File: config.mk
export PLATFORM = asap7
export DESIGN_NAME = dice_roll_sequencer
export DESIGN_NICKNAME = d
export VERILOG_FILES = /design/src/rtl/dice_roll_sequencer.sv
export SDC_FILE = /design/constraint.sdc
export NUM_CORES = 1
export LEC_CHECK = 0
export BUFFER_PORTS_ARGS = -buffer_cell BUFx2_ASAP7_75t_R
export CORE_MARGIN = 1.5
export CORE_UTILIZATION = 60
export CORNER = TC
export CTS_CLUSTER_DIAMETER = 25
export DETAILED_ROUTE_END_ITERATION = 12
export PLACE_DENSITY_LB_ADDON = 0.08
export SYNTH_ARGS = -nofsm -noshare
export SYNTH_HDL_FRONTEND = slang
export SYNTH_SLANG_ARGS = --single-unit
File: constraint.sdc
# times in ps, capacitances in fF
create_clock -name clk -period 410 [get_ports clk]
set_input_delay 82 -clock clk [delete_from_list [all_inputs] [get_ports clk]]
set_output_delay 82 -clock clk [all_outputs]
set_load 1 [all_outputs]
File: src/rtl/dice_roll_sequencer.sv
// Dice-roll turn sequencer: arms on a clear tray, confirms a colour,
// issues one roll pulse per turn and alternates players.
module dice_roll_sequencer #(
    parameter int CLEAR_CYCLES   = 1_000_000,
    parameter int CONFIRM_COUNT  = 3,
    parameter int TIMEOUT_CYCLES = 500_000_000
) (
    input  logic       clk,
    input  logic       reset,
    input  logic       start_btn,
    input  logic       result_ready,
    input  logic [1:0] stable_color,
    input  logic       white_stable,
    input  logic       turn_done,
    input  logic       winner_valid,
    output logic       roll_valid,
    output logic [1:0] roll_value,
    output logic       turn,
    output logic       armed,
    output logic       timeout_pulse,
    output logic [2:0] seq_state
);

    localparam int CW = (CLEAR_CYCLES > 1) ? $clog2(CLEAR_CYCLES) : 1;
    localparam int TW = (TIMEOUT_CYCLES > 1) ? $clog2(TIMEOUT_CYCLES) : 1;

    localparam logic [CW-1:0] CLR_LAST = CW'(CLEAR_CYCLES - 1);
    localparam logic [TW-1:0] TO_LAST  = TW'(TIMEOUT_CYCLES - 1);
    localparam logic [4:0]    CNF_TGT  = 5'(CONFIRM_COUNT);

    typedef enum logic [2:0] {
        IDLE       = 3'd0,
        WAIT_CLEAR = 3'd1,
        ARMED      = 3'd2,
        CONFIRM    = 3'd3,
        ISSUE      = 3'd4,
        WAIT_DONE  = 3'd5,
        GAME_OVER  = 3'd6
    } state_t;

    state_t        state;
    logic [CW-1:0] clr_cnt;
    logic [TW-1:0] to_cnt;
    logic [3:0]    cnf_cnt;
    logic [1:0]    candidate;
    logic [4:0]    cnf_inc;

    // One more matching sample, widened so the target compare cannot wrap
    assign cnf_inc   = {1'b0, cnf_cnt} + 5'd1;
    assign seq_state = state;

    // Turn FSM with counters and registered outputs
    always_ff @(posedge clk) begin
        if (reset) begin
            state         <= IDLE;
            clr_cnt       <= '0;
            to_cnt        <= '0;
            cnf_cnt       <= '0;
            candidate     <= '0;
            roll_valid    <= 1'b0;
            roll_value    <= '0;
            turn          <= 1'b0;
            armed         <= 1'b0;
            timeout_pulse <= 1'b0;
        end else begin
            roll_valid    <= 1'b0;
            timeout_pulse <= 1'b0;
            if (winner_valid && state != IDLE && state != GAME_OVER) begin
                // A winner beats any turn_done or pending roll this cycle
                state <= GAME_OVER;
                armed <= 1'b0;
            end else begin
                case (state)
                    IDLE: begin
                        if (start_btn) begin
                            state   <= WAIT_CLEAR;
                            turn    <= 1'b0;
                            clr_cnt <= '0;
                        end
                    end
                    WAIT_CLEAR: begin
                        if (!white_stable) begin
                            clr_cnt <= '0;
                        end else if (clr_cnt == CLR_LAST) begin
                            state   <= ARMED;
                            armed   <= 1'b1;
                            to_cnt  <= '0;
                            cnf_cnt <= '0;
                        end else if (clr_cnt != '1) begin
                            clr_cnt <= clr_cnt + CW'(1);
                        end
                    end
                    ARMED, CONFIRM: begin
                        if (to_cnt != '1)
                            to_cnt <= to_cnt + TW'(1);
                        if (to_cnt == TO_LAST) begin
                            // Abandon the roll; the same player tries again
                            state         <= WAIT_CLEAR;
                            armed         <= 1'b0;
                            timeout_pulse <= 1'b1;
                            clr_cnt       <= '0;
                            cnf_cnt       <= '0;
                        end else if (result_ready) begin
                            if (white_stable) begin
                                if (state == CONFIRM) begin
                                    cnf_cnt <= '0;
                                    state   <= ARMED;
                                end
                            end else if (state == ARMED) begin
                                candidate <= stable_color;
                                cnf_cnt   <= 4'd1;
                                if (CONFIRM_COUNT == 1) begin
                                    state      <= ISSUE;
                                    armed      <= 1'b0;
                                    roll_valid <= 1'b1;
                                    roll_value <= stable_color;
                                end else begin
                                    state <= CONFIRM;
                                end
                            end else if (stable_color == candidate) begin
                                cnf_cnt <= cnf_inc[3:0];
                                if (cnf_inc >= CNF_TGT) begin
                                    state      <= ISSUE;
                                    armed      <= 1'b0;
                                    roll_valid <= 1'b1;
                                    roll_value <= candidate;
                                end
                            end else begin
                                // Colour changed: restart confirmation on it
                                candidate <= stable_color;
                                cnf_cnt   <= 4'd1;
                            end
                        end
                    end
                    ISSUE: begin
                        state <= WAIT_DONE;
                    end
                    WAIT_DONE: begin
                        if (turn_done) begin
                            turn    <= ~turn;
                            state   <= WAIT_CLEAR;
                            clr_cnt <= '0;
                        end
                    end
                    GAME_OVER: begin
                        if (start_btn && !winner_valid) begin
                            state   <= WAIT_CLEAR;
                            turn    <= 1'b0;
                            clr_cnt <= '0;
                        end
                    end
                    default: begin
                        state <= IDLE;
                        armed <= 1'b0;
                    end
                endcase
            end
        end
    end

endmodule
Word level (Yosys, flattened, before mapping)
Index checks and enable logic that the tools add are counted.

Register bits after elaboration: 64. Input bits: 9. Output and inout port bits: 9. Logic and storage cells: 138.

Add/sub/neg operators: 3. Magnitude comparators: 1. Eq/ne operators: 39. Multiplexer cells: 52. Bitwise gates (word level): 9. Reductions and logical operators: 23.

Operators with widths (count): $mux W20 (7); $pmux W20 S5 (1); $mux W29 (3); $pmux W29 S2 (1); $mux W3 (13); $ne A3 B3 Y1 const B (13); $mux W4 (8); $add A29 B1 Y29 const B (1); $eq A29 B29 Y1 const B (1); $ne A29 B29 Y1 const B (1); $reduce_and A8 Y1 (3); $add A20 B1 Y20 const B (1); $eq A20 B20 Y1 const B (1); $ne A20 B20 Y1 const B (1); $pmux W3 S6 (1); $reduce_and A9 Y1 (2); $ne A2 B2 Y1 const B (8); $ne A5 B5 Y1 const B (3); $mux W1 (13); $ne A6 B6 Y1 const B (2); $reduce_and A6 Y1 (2); $reduce_and A5 Y1 (2); $eq A3 B3 Y1 const B (3); $not A1 Y1 (9); other kinds (19) (27).

Depth between registers and ports, before layout
Depth in word-level cells: 10. Depth in mapped cells: 9.

Least setup slack after synthesis
Ideal clock, no wire load.

Path kind: reg-to-reg. From: register to_cnt[0]. To: register to_cnt[26]. Data arrival time: 336.8 ps. Required time: 403.7 ps. Setup slack: 66.9 ps. Stages on the path, launching flop included: 9. Path buffers: 2. Path through: DFFHQNx1 OR3x1 OR4x1 BUFx6f OR4x1 BUFx6f OR4x1 AO21x1 AO32x1.

Word-level cells in the longest chain between the ends: 3. Elaborated cells between the ends (all ways): 6. Classes of those cells: add/sub (1); eq/ne (2); mux (2); reduce/logical (1).

RTL lines: start, declared (line 43) `logic [TW-1:0] to_cnt;`; start signal, assigned (line 95) `to_cnt <= to_cnt + TW'(1);`; $add A29 B1 Y29 or $ne A29 B29 Y1 (tied branches) (line 95, 94); $mux W29 or $ne A2 B2 Y1 (tied branches); $pmux W29 S2 or $reduce_and A5 Y1 (tied branches).

Several ways; a longest one is shown, not always the timed one. The select of a mux whose other input is x is not followed. A chain may end at the register's enable or synchronous reset.

Worst setup path after layout
From: register to_cnt[0]. To: register to_cnt[28].

Same word-level chain as after synthesis.

==> flow_summary.html <==
<table>
<tr><th>Metric</th><th>Value</th></tr>
<tr><th colspan="2">Worst setup path</th></tr>
<tr><td>Highest-delay cell along the critical path</td><td>OR4x1_ASAP7_75t_R</td></tr>
<tr><td>Data arrival time of the worst path</td><td>~440 ps</td></tr>
<tr><td>Crit-path most repeated cell</td><td>OR4x1_ASAP7_75t_R</td></tr>
<tr><td>Worst path max stage delay</td><td>between 70 and 80 ps</td></tr>
<tr><td>Startpoint kind of the worst setup timing path</td><td>register</td></tr>
<tr><td>Slack of the worst reg-to-reg path</td><td>approximately 33 ps</td></tr>
<tr><td>Class of the most critical setup path</td><td>reg -&gt; reg</td></tr>
<tr><td>Setup crit end kind</td><td>register</td></tr>
<tr><td>Required time of the critical path</td><td>477 ps</td></tr>
<tr><td>CP max FO</td><td>11</td></tr>
<tr><td>Ordered cell list for the critical path</td><td>OR3x1, OR4x1, OR4x1, OR5x1, AO21x1, AO32x1</td></tr>
<tr><td>Total buffers and inverters traversed by the critical path</td><td>0</td></tr>
<tr><td>Cell type group with the largest total delay on the critical path</td><td>simple AND/OR/NAND/NOR gates</td></tr>
<tr><th colspan="2">Finish</th></tr>
<tr><td>Commonest cells after routing, fill and taps aside</td><td>78 x INVx1_ASAP7_75t_R, 64 x DFFHQNx1_ASAP7_75t_R, 47 x OR3x1_ASAP7_75t_R, 33 x AND3x1_ASAP7_75t_R, 33 x AO32x1_ASAP7_75t_R</td></tr>
<tr><td>Number of nets in the finished design</td><td>roughly 530</td></tr>
<tr><td>Filler Cells Inserted</td><td>534</td></tr>
<tr><td>Share of post-route cells with drive strength above 1</td><td>0.2226</td></tr>
<tr><td>Number of non-filler instances in the completed layout</td><td>between 600 and 700</td></tr>
<tr><td>Area Growth Syn to Fin</td><td>6.545%</td></tr>
<tr><td>Area of all placed cells without fillers</td><td>64.79 sq um</td></tr>
<tr><td>Count of inserted antenna diode cells</td><td>0</td></tr>
<tr><td>FF/Latch Area</td><td>~19 sq um</td></tr>
<tr><td>Area occupied by multi-input gates</td><td>about 36 sq um</td></tr>
<tr><td>Commonest non-fill, non-tap cell in the layout</td><td>INVx1_ASAP7_75t_R</td></tr>
<tr><th colspan="2">GRT</th></tr>
<tr><td>Via count of the first global-routing pass</td><td>between 4,000 and 5,000</td></tr>
<tr><td>Wire length of the first global-routing pass</td><td>roughly 2000 um</td></tr>
<tr><td>Largest net degree at the start of global routing</td><td>39</td></tr>
<tr><td>Overall global routing resource usage</td><td>0.08664</td></tr>
<tr><td>Remaining global-route overflow</td><td>0</td></tr>
<tr><th colspan="2">STA</th></tr>
<tr><td>Final setup violation count</td><td>0</td></tr>
<tr><td>Worst slack on hold paths</td><td>46.86 ps</td></tr>
<tr><td>Time the worst path needs with I/O delays and setup</td><td>~380 ps</td></tr>
<tr><td>Final WS setup</td><td>between 30 and 40 ps</td></tr>
<tr><td>Final setup skew</td><td>8.304 ps</td></tr>
<tr><td>Final cycle utilization of the critical path</td><td>0.9191</td></tr>
<tr><td>Unrepaired setup endpoints after global routing</td><td>no</td></tr>
<tr><td>Total negative setup slack</td><td>0 ps</td></tr>
<tr><td>Final hold violation count</td><td>0</td></tr>
<tr><td>Slew headroom</td><td>0.6570</td></tr>
<tr><td>Max frequency</td><td>around 2700 MHz</td></tr>
<tr><td>Max-slew violation count</td><td>0</td></tr>
<tr><td>Transition time of the tightest slew-check pin</td><td>about 110 ps</td></tr>
<tr><th colspan="2">CTS</th></tr>
<tr><td>Buffer depth of the longest clock path</td><td>2</td></tr>
<tr><td>CTS Hold Buffers Added</td><td>0</td></tr>
<tr><td>PostCTS Resize Cnt</td><td>0</td></tr>
<tr><td>Max H-tree Level</td><td>3</td></tr>
<tr><td>Number of buffers created by CTS</td><td>9</td></tr>
<tr><td>Worst-Skew Late Latency</td><td>66 ps</td></tr>
<tr><td>Post-CTS setup buffer count</td><td>0</td></tr>
<tr><td>Clock sink total</td><td>64</td></tr>
<tr><td>Register clock-pin slew on the reported worst setup and hold paths</td><td>between 30 and 40 ps</td></tr>
<tr><td>Clock root buffer master</td><td>BUFx2_ASAP7_75t_R</td></tr>
<tr><td>TritonCTS clock tree</td><td>done</td></tr>
<tr><th colspan="2">Yosys</th></tr>
<tr><td>Net count of the mapped netlist</td><td>between 500 and 600</td></tr>
<tr><td>Cell count after synthesis</td><td>519</td></tr>
<tr><td>Sequential fraction of the synthesis area</td><td>0.3069</td></tr>
<tr><td>Cell area after technology mapping</td><td>~61 sq um</td></tr>
<tr><td>Count of state elements after synthesis</td><td>64</td></tr>
<tr><td>Number of distinct library cells after synthesis</td><td>33</td></tr>
<tr><td>Synthesis warning total</td><td>1</td></tr>
<tr><td>Average footprint of a synthesized cell</td><td>roughly 0.12 sq um</td></tr>
<tr><td>Most common flop cell mapped by yosys</td><td>DFFHQNx1_ASAP7_75t_R</td></tr>
<tr><td>Fraction of registers with async set or reset after synthesis</td><td>0</td></tr>
<tr><th colspan="2">Drt</th></tr>
<tr><td>Number of remaining DRC errors</td><td>0</td></tr>
<tr><td>Count of antenna-violating nets left after detailed routing</td><td>0</td></tr>
<tr><td>First DRT Iteration DRCs</td><td>about 210</td></tr>
<tr><td>Via count</td><td>around 4,800</td></tr>
<tr><td>Detailed-routing iteration count for the pre-antenna-repair pass</td><td>4</td></tr>
<tr><td>Post-detailed-route via-to-cell ratio</td><td>between 7 and 8</td></tr>
<tr><td>Average wire length per cell after detail routing</td><td>between 1.5 and 2 um</td></tr>
<tr><td>Detailed-route wire length</td><td>~1200 um</td></tr>
<tr><th colspan="2">Floorplan</th></tr>
<tr><td>Total Die Area</td><td>between 150 and 200 sq um</td></tr>
<tr><td>Die Wd</td><td>~13 um</td></tr>
<tr><td>Row count</td><td>36</td></tr>
<tr><td>Number of primary I/O pins</td><td>18</td></tr>
<tr><td>Total core area</td><td>about 98 sq um</td></tr>
<tr><td>Height of the die</td><td>approximately 13 um</td></tr>
<tr><td>Initial Utilization</td><td>0.6229</td></tr>
<tr><th colspan="2">Placed design</th></tr>
<tr><td>Number of port buffers</td><td>17</td></tr>
<tr><td>Global placer's final weighted congestion</td><td>0.5370</td></tr>
<tr><td>Placed inst area</td><td>around 63 sq um</td></tr>
<tr><td>Number of cells after detailed placement</td><td>between 500 and 600</td></tr>
<tr><td>Worst slack at placement</td><td>between 30 and 40 ps</td></tr>
<tr><td>Detailed-placement wirelength estimate</td><td>a little over 800 um</td></tr>
<tr><th colspan="2">Flow run</th></tr>
<tr><td># Max-Cap Violations</td><td>0</td></tr>
<tr><th colspan="2">Pwr</th></tr>
<tr><td>PD cells</td><td>just under 10,000 mW/mm^2</td></tr>
<tr><td>Leak pwr</td><td>between 0.05 and 0.06 uW</td></tr>
<tr><td>VDD IR-drop max</td><td>around 4300 uV</td></tr>
<tr><th colspan="2">Min path</th></tr>
<tr><td>Min-delay worst type</td><td>in -&gt; reg</td></tr>
<tr><th colspan="2">Status</th></tr>
<tr><td>Outcome</td><td>complete, no violations</td></tr>
</table>
stage by stage:
stage            util  power, uW
2_1_floorplan       -      453.9
3_3_place_gp   0.6417      482.3
3_5_place_dp   0.6417      484.8
4_1_cts        0.6637      642.3
5_1_grt        0.6637      662.7
6_report       0.6637      643.4
flip-flops by register name (all words and copies together), names as in the netlist, 2 cells and up:
signal and cells:
to_cnt 29, clr_cnt 20, roll_value 2, candidate 2, cnf_cnt 4, seq_state 3
area by class of cell:
cell class / instances / share of cell area
Clock buffer: 13 / 0.02858
Clock inverter: 3 / 0.004500
Inverter: 79 / 0.05356
Multi-Input combinational cell: 337 / 0.5482
Sequential cell: 64 / 0.2880
Tap cell: 72 / 0.03240
Timing Repair Buffer: 34 / 0.04478
cell families after synthesis:
family                 share of synthesized area
flip-flops                                0.3069
AND/OR/NAND/NOR                           0.3193
buffers and inverters                     0.1091
AO/OA/AOI/OAI                             0.2568
XOR/XNOR                                0.007912
final timing paths:
| path | start | end | depth (start not counted) |
|---|---|---|---|
| min reg2reg | armed | armed | 1 |
| min | stable_color[0] | candidate[0] | 2 |
| max reg2reg | to_cnt[0] | to_cnt[28] | 6 |
| max | to_cnt[0] | to_cnt[28] | 6 |
synthesized netlist by cell type (14+ instances only):
library cell | instances | share of area
INVx1_ASAP7_75t_R | 79 | 0.057
DFFHQNx1_ASAP7_75t_R | 64 | 0.31
OR3x1_ASAP7_75t_R | 47 | 0.068
AND3x1_ASAP7_75t_R | 33 | 0.047
AO32x1_ASAP7_75t_R | 33 | 0.063
BUFx2_ASAP7_75t_R | 32 | 0.038
AO21x1_ASAP7_75t_R | 30 | 0.043
OR4x1_ASAP7_75t_R | 26 | 0.044
NAND2x1_ASAP7_75t_R | 19 | 0.027
OA21x2_ASAP7_75t_R | 18 | 0.030
OR2x2_ASAP7_75t_R | 15 | 0.022
AND2x2_ASAP7_75t_R | 14 | 0.020
per-layer routing:
| metal | GRT usage | vias up | wire, um |
|---|---|---|---|
| M1 | - | 1905 | - |
| M2 | 0.2143 | 2608 | 504 |
| M3 | 0.1723 | 254 | 577 |
| M4 | 0.01683 | 18 | 97 |
| M5 | 0.01608 | 0 | 11 |
| M6 | 0 | 0 | 0 |
| M7 | 0 | - | 0 |
where the power goes:
group / switching, uW / leakage, uW / internal [uW] / total [uW]
combinational: 152 / 0.0391 / 121 / 272
clock: 76.3 / 0.00285 / 89.0 / 165
sequential: 9.64 / 0.0140 / 196 / 206
total: 237 / 0.0560 / 406 / 643
worst reg2reg max path: stages (launching register included):
cell                  delay (ps)
DFFHQNx1_ASAP7_75t_R          69
OR3x1_ASAP7_75t_R             53
OR4x1_ASAP7_75t_R             70
OR4x1_ASAP7_75t_R             75
OR5x1_ASAP7_75t_R             61
AO21x1_ASAP7_75t_R            23
AO32x1_ASAP7_75t_R            30
Power figures use the tool's default switching activity.
